[src/rtl/writeback_regfile_if.sv]
// MEM/WB-to-register-file bundle: write-back inputs, ID-stage read ports, forwarding and count outputs.
// The master modport drives the pipeline side; the slave modport is the register file.
interface writeback_regfile_if #(
    parameter int DATA_WIDTH = 32,
    parameter int ADDR_WIDTH = 5,
    parameter int CNT_WIDTH  = 32
);
    logic [DATA_WIDTH-1:0] MemReadDataIn;
    logic [DATA_WIDTH-1:0] ALUResultIn;
    logic [ADDR_WIDTH-1:0] RegRdIn;
    logic                  RegWriteIn;
    logic                  MemToRegIn;
    logic [ADDR_WIDTH-1:0] ReadReg1;
    logic [ADDR_WIDTH-1:0] ReadReg2;
    logic [DATA_WIDTH-1:0] ReadData1;
    logic [DATA_WIDTH-1:0] ReadData2;
    logic [DATA_WIDTH-1:0] WriteDataOut;
    logic [CNT_WIDTH-1:0]  WriteCount;

    modport master (
        output MemReadDataIn, ALUResultIn, RegRdIn, RegWriteIn, MemToRegIn, ReadReg1, ReadReg2,
        input  ReadData1, ReadData2, WriteDataOut, WriteCount
    );

    modport slave (
        input  MemReadDataIn, ALUResultIn, RegRdIn, RegWriteIn, MemToRegIn, ReadReg1, ReadReg2,
        output ReadData1, ReadData2, WriteDataOut, WriteCount
    );
endinterface

[src/rtl/writeback_regfile.sv]
// Write-back mux plus 2R/1W register file (r0 hardwired to zero) with a committed-write counter.
// Optional macro REGFILE_BYPASS_EN: a read of the register being written returns the new value.
module writeback_regfile #(
    parameter int DATA_WIDTH = 32,
    parameter int ADDR_WIDTH = 5,
    parameter int CNT_WIDTH  = 32
) (
    input  logic                Clk,
    input  logic                Reset,
    writeback_regfile_if.slave  bus
);
    localparam int DEPTH = 2 ** ADDR_WIDTH;

    logic [DATA_WIDTH-1:0] regs_q [DEPTH];
    logic [CNT_WIDTH-1:0]  count_q;
    logic [CNT_WIDTH-1:0]  count_d;
    logic [DATA_WIDTH-1:0] wb_data;
    logic                  commit;

    assign wb_data = bus.MemToRegIn ? bus.MemReadDataIn : bus.ALUResultIn;
    assign commit  = bus.RegWriteIn && (bus.RegRdIn != '0);
    assign count_d = count_q + CNT_WIDTH'(1);

    // NOTE: the whole file sits in the async reset because ID must read zeros the moment
    // Reset asserts; this forces flops rather than a RAM macro, which is intended here.
    always_ff @(posedge Clk or negedge Reset) begin
        if (!Reset) begin
            for (int i = 0; i < DEPTH; i++) regs_q[i] <= '0;
            count_q <= '0;
        end else if (commit) begin
            regs_q[bus.RegRdIn] <= wb_data;
            count_q             <= count_d;
        end
    end

    function automatic logic [DATA_WIDTH-1:0] read_port(input logic [ADDR_WIDTH-1:0] idx);
        if (idx == '0) return '0;
`ifdef REGFILE_BYPASS_EN
        if (commit && (idx == bus.RegRdIn)) return wb_data;
`endif
        return regs_q[idx];
    endfunction

    assign bus.ReadData1    = read_port(bus.ReadReg1);
    assign bus.ReadData2    = read_port(bus.ReadReg2);
    assign bus.WriteDataOut = wb_data;
    assign bus.WriteCount   = count_q;
endmodule

[src/flat_wrapper.sv]
// flat-port wrapper written by rule: the top's interface ports become plain ports
module writeback_regfile_flat 
#(
    parameter int DATA_WIDTH = 32,
    parameter int ADDR_WIDTH = 5,
    parameter int CNT_WIDTH  = 32
)
  (Clk, Reset, bus_MemReadDataIn, bus_ALUResultIn, bus_RegRdIn, bus_RegWriteIn, bus_MemToRegIn, bus_ReadReg1, bus_ReadReg2, bus_ReadData1, bus_ReadData2, bus_WriteDataOut, bus_WriteCount);
  writeback_regfile_if #(.DATA_WIDTH(DATA_WIDTH), .ADDR_WIDTH(ADDR_WIDTH), .CNT_WIDTH(CNT_WIDTH)) bus_i ();
  input  logic Clk;
  input  logic Reset;
  input wire logic [$bits(bus_i.MemReadDataIn)-1:0] bus_MemReadDataIn;
  input wire logic [$bits(bus_i.ALUResultIn)-1:0] bus_ALUResultIn;
  input wire logic [$bits(bus_i.RegRdIn)-1:0] bus_RegRdIn;
  input wire logic [$bits(bus_i.RegWriteIn)-1:0] bus_RegWriteIn;
  input wire logic [$bits(bus_i.MemToRegIn)-1:0] bus_MemToRegIn;
  input wire logic [$bits(bus_i.ReadReg1)-1:0] bus_ReadReg1;
  input wire logic [$bits(bus_i.ReadReg2)-1:0] bus_ReadReg2;
  output wire logic [$bits(bus_i.ReadData1)-1:0] bus_ReadData1;
  output wire logic [$bits(bus_i.ReadData2)-1:0] bus_ReadData2;
  output wire logic [$bits(bus_i.WriteDataOut)-1:0] bus_WriteDataOut;
  output wire logic [$bits(bus_i.WriteCount)-1:0] bus_WriteCount;
  assign bus_i.MemReadDataIn = bus_MemReadDataIn;
  assign bus_i.ALUResultIn = bus_ALUResultIn;
  assign bus_i.RegRdIn = bus_RegRdIn;
  assign bus_i.RegWriteIn = bus_RegWriteIn;
  assign bus_i.MemToRegIn = bus_MemToRegIn;
  assign bus_i.ReadReg1 = bus_ReadReg1;
  assign bus_i.ReadReg2 = bus_ReadReg2;
  assign bus_ReadData1 = bus_i.ReadData1;
  assign bus_ReadData2 = bus_i.ReadData2;
  assign bus_WriteDataOut = bus_i.WriteDataOut;
  assign bus_WriteCount = bus_i.WriteCount;
  writeback_regfile #(.DATA_WIDTH(DATA_WIDTH), .ADDR_WIDTH(ADDR_WIDTH), .CNT_WIDTH(CNT_WIDTH)) u_core (.Clk(Clk), .Reset(Reset), .bus(bus_i));
endmodule
[config.mk]
export PLATFORM = asap7
export DESIGN_NAME = writeback_regfile_flat
export DESIGN_NICKNAME = d
export VERILOG_FILES = /design/src/rtl/writeback_regfile_if.sv /design/src/rtl/writeback_regfile.sv /design/src/flat_wrapper.sv
export SDC_FILE = /design/constraint.sdc
export NUM_CORES = 2
export LEC_CHECK = 0
export BUFFER_PORTS_ARGS = -buffer_cell BUFx2_ASAP7_75t_R
export CAP_MARGIN = 20
export CORE_MARGIN = 2
export CORE_UTILIZATION = 45
export CORNER = BC
export CTS_CLUSTER_SIZE = 25
export DETAILED_ROUTE_END_ITERATION = 7
export GPL_TIMING_DRIVEN = 0
export PLACE_DENSITY = 0.72
export SLEW_MARGIN = 10
export SYNTH_ARGS = -nofsm -noshare
export SYNTH_HDL_FRONTEND = slang
export SYNTH_SLANG_ARGS = --single-unit
[constraint.sdc]
# times in ps, capacitances in fF
create_clock -name Clk -period 266 [get_ports Clk]
set_input_delay 39.9 -clock Clk [delete_from_list [all_inputs] [get_ports Clk]]
set_output_delay 39.9 -clock Clk [all_outputs]
set_load 5 [all_outputs]
==> summary.md <==
| Metric | Value |
|---|---|
| Hold Vio Cnt, Final | `0` |
| Post-synthesis simple-gate area fraction | `between 10% and 20%` |
| Finished Layout Cells | `~9,000` |
| Effective utilization at floorplan | `approximately 45%` |
| Top cells by area, synth | `DFFASRHQNx1 (40%), OA21x2 (13%), NAND2x1 (12%)` |
| RSZ-0062 raised after global routing | `true` |
| Layout Skew | `5.59 ps` |
| Hold Path Stages | `3` |
| Worst endpoint data arrival time | `272 ps` |
| Post-synthesis cell type count | `28` |
| Starting DRC count in detailed routing | `3,211` |
| Detailed Routing Iterations Pass 1 | `8` |
| Worst hold endpoint | `u_core.regs_q[247]$_DFFE_PN0P_` |
| Largest net degree at the start of global routing | `107` |
| R2r worst-path depth | `6` |
| Setup ws final | `-46.2 ps` |
| Syn_area_per_cell | `0.135 µm²` |
| XOR/XNOR share of the synthesized area | `0.506%` |
| First-pass GRT wire length | `between 50,000 and 60,000 µm` |
| Layout overhead on the synthesized area | `14.8%` |
| Failing checks | `slew limit, setup timing` |
| Max_cap viols | `0` |
| Synth top area share | `40.5%` |
| Area share of fa/ha/maj cells after synthesis | `0%` |
| Vias per inst | `9.41` |
| Final Total Pwr | `approximately 22 mW` |
| Clock root buffer | `BUFx16f` |
| Period utilisation layout | `117%` |
| Hold path startpoint | `bus_ALUResultIn[23]` |
| FF-to-FF setup slack | `11 ps` |
| Post-route ant nets | `0` |
| Crit-path max FO | `10` |
| Die Y | `50.2 µm` |
| Clk sinks | `1,024` |
| CP Launch Type | `input pin` |
| CTS tree | `done` |
| I/O pin total | `211` |
| Kind of critical path | `input pin to primary output` |
| Layout Nets | `8,721` |
| Port bufs | `202` |
| Post-DP Area | `1040 µm²` |
| Measured slew at the worst slew-check pin | `409 ps` |
| Routed via count | `~86,000` |
| DR WL/cell | `4.23 µm` |
| Hold Path Class | `input pin to flop` |
| Cell taking the most area after synthesis | `DFFASRHQNx1` |
| Tmin final | `312 ps` |
| Max IR drop VDD | `just under 10 mV` |
| M4 routed WL | `7930 µm` |
| Antenna diodes | `0` |
| Top-count cell post-synth | `NAND2x1` |
| Crit Reg-Reg Startpoint | `u_core.bus.WriteCount[6]$_DFFE_PN0P_` |
| GRT Util Overall | `17.3%` |
| Relative slew slack | `-27.7%` |
| Compound-Gate Fraction of Synth Area | `between 30% and 40%` |
| Post-synth ARST share | `100%` |
| Setup_tns | `-4175 ps` |
| Share of cells above drive strength 1 | `40.2%` |
| FF-to-FF End | `u_core.bus.WriteCount[21]$_DFFE_PN0P_` |
| Post-synthesis sequential area ratio | `40.5%` |
| Pwr dens | `about 20,000 nW/µm²` |
| Status | `complete, but fails checks` |
| Element type at the critical path end | `primary output` |
| Fin Hold WS | `10.5 ps` |
| Placement Setup Slack | `-90.5 ps` |
| Yosys warns | `1` |
| Final wirelength | `a little under 40,000 µm` |
| Storage element area | `388 µm²` |
| Worst-path clk slew | `16 ps` |
| Yosys reg bits | `1,024` |
| Die W | `approximately 50 µm` |
| Vias in the first global route | `69,169` |
| Pleak | `586 nW` |
| Final Instance Area | `1100 µm²` |
| Core area | `between 2000 and 2500 µm²` |
| H-tree levels | `2` |
| Max frequency | `3200 MHz` |
| Most common library cells after synthesis | `NAND2x1 (1,286), OA21x2 (1,206), DFFASRHQNx1 (1,024), BUFx2 (741), AO21x1 (682)` |
| Required time of the critical path | `approximately 230 ps` |
| Worst-case clock buffer depth | `3` |
| Detail Placement HPWL | `just under 30,000 µm` |
| WL M2 | `10,400 µm` |
| Placed Cells | `roughly 8,800` |
| Cells after synthesis | `~7,100` |
| Drc violations | `0` |
| Netlist Area Pre-Place | `about 960 µm²` |
| Row count | `between 150 and 200` |
| Gpl congestion | `just over 0.7` |
| Main combinational cell family by area after synthesis | `compound AO/OA/AOI/OAI gates` |
| Slew Viols, Final | `54` |
| Most used DFF post-synth | `DFFASRHQNx1` |
| Worst-Skew Late Latency | `81 ps` |
| M3 wire length | `17,100 µm` |
| Gr ovfl total | `0` |
| CTS Buf Count | `56` |
| # setup viols final | `214` |
| Die Footprint | `roughly 2500 µm²` |
| Final core utilization | `52.0%` |
| Multi-input logic area | `494 µm²` |
| Fillcell total | `10,795` |
## critical path: stages
cell and delay (ps):
BUFx4f 12, BUFx6f 17, BUFx6f 21, BUFx6f 22
NOR2x1 12, AO21x1 18, AO221x1 28, OA221x2 36
AO31x2 23, BUFx6f 16
## logic make-up (layout without fill, tap and decap cells)
logic type | Yosys count | count (layout)
compound gates | 2850 | 2850
simple gates | 1943 | 1943
flops | 1024 | 1024
xor+xnor | 30 | 30
buf+inv | 1271 | 1809
other cells | 1 | 1024
## flip-flops by register name, indices dropped and copies added (netlist names)
register / count
u_core.regs_q: 992
u_core.bus.WriteCount: 32
## what timing repair did
action | CTS | global route
hold buffers | 25 | 0
hold endpoints to repair | 109 | 0
resized for setup | 407 | 198
endpoints found under the setup margin | 96 | 194
setup buffers | 124 | 84
pin swaps | 163 | 136
cloned | 0 | 15
## layout make-up
cell class / instances / area share, %
Buffer: 724 / 5.52
Clock buffer: 86 / 2.67
Clock inverter: 14 / 0.131
Inverter: 524 / 2.09
Multi-Input combinational cell: 4823 / 44.9
Sequential cell: 1024 / 35.3
Tap cell: 426 / 1.13
Tie cell: 1024 / 4.07
Timing Repair Buffer: 461 / 4.22
## per-layer routing
metal  up-vias  GRT usage [%]  part of all wire (%)
M1       26566              -                     -
M2       46466           36.1                    27
M3       10995           32.2                    44
M4        1475           9.16                    21
M5         169           7.17                   6.9
M6          33          0.589                  0.69
M7           -          0.771                  0.53
## worst max-delay path by stage
stage	from	to	cells past startpoint
finish	bus_ReadReg1[0]	bus_ReadData1[15]	10
global route	u_core.regs_q[687]$_DFFE_PN0P_	bus_ReadData1[15]	6
CTS	u_core.regs_q[684]$_DFFE_PN0P_	bus_ReadData2[12]	6
detailed placement	bus_ReadReg2[1]	bus_ReadData2[8]	8
global placement	Reset	u_core.regs_q[10]$_DFFE_PN0P_	1
floorplan	bus_ReadReg1[0]	bus_ReadData1[4]	9
## where the power goes
part / leakage, nW / switching (mW) / internal [mW]
Clock: 30.9 / 2.23 / 3.32
Combinational: 430 / 3.64 / 4.08
Sequential: 125 / 1.13 / 7.12
Total: 586 / 7.00 / 14.5
## cells in the final DEF (no fill, tap or decap), types with 53 or more instances in the layout
| cell | n |
|---|---|
| OA211x2 | 662 |
| AO31x2 | 64 |
| OA221x2 | 64 |
| NAND2x1 | 1286 |
| BUFx3 | 316 |
| DFFASRHQNx1 | 1024 |
| AND2x2 | 90 |
| NOR2x1 | 266 |
| TIEHIx1 | 1024 |
| AND3x1 | 70 |
| OA21x2 | 1206 |
| BUFx6f | 105 |
| BUFx2 | 695 |
| AO21x1 | 651 |
| OR4x1 | 148 |
| AO221x1 | 128 |
| BUFx24 | 53 |
| INVx1 | 518 |
Note: power is estimated with default switching activity, not from simulation.
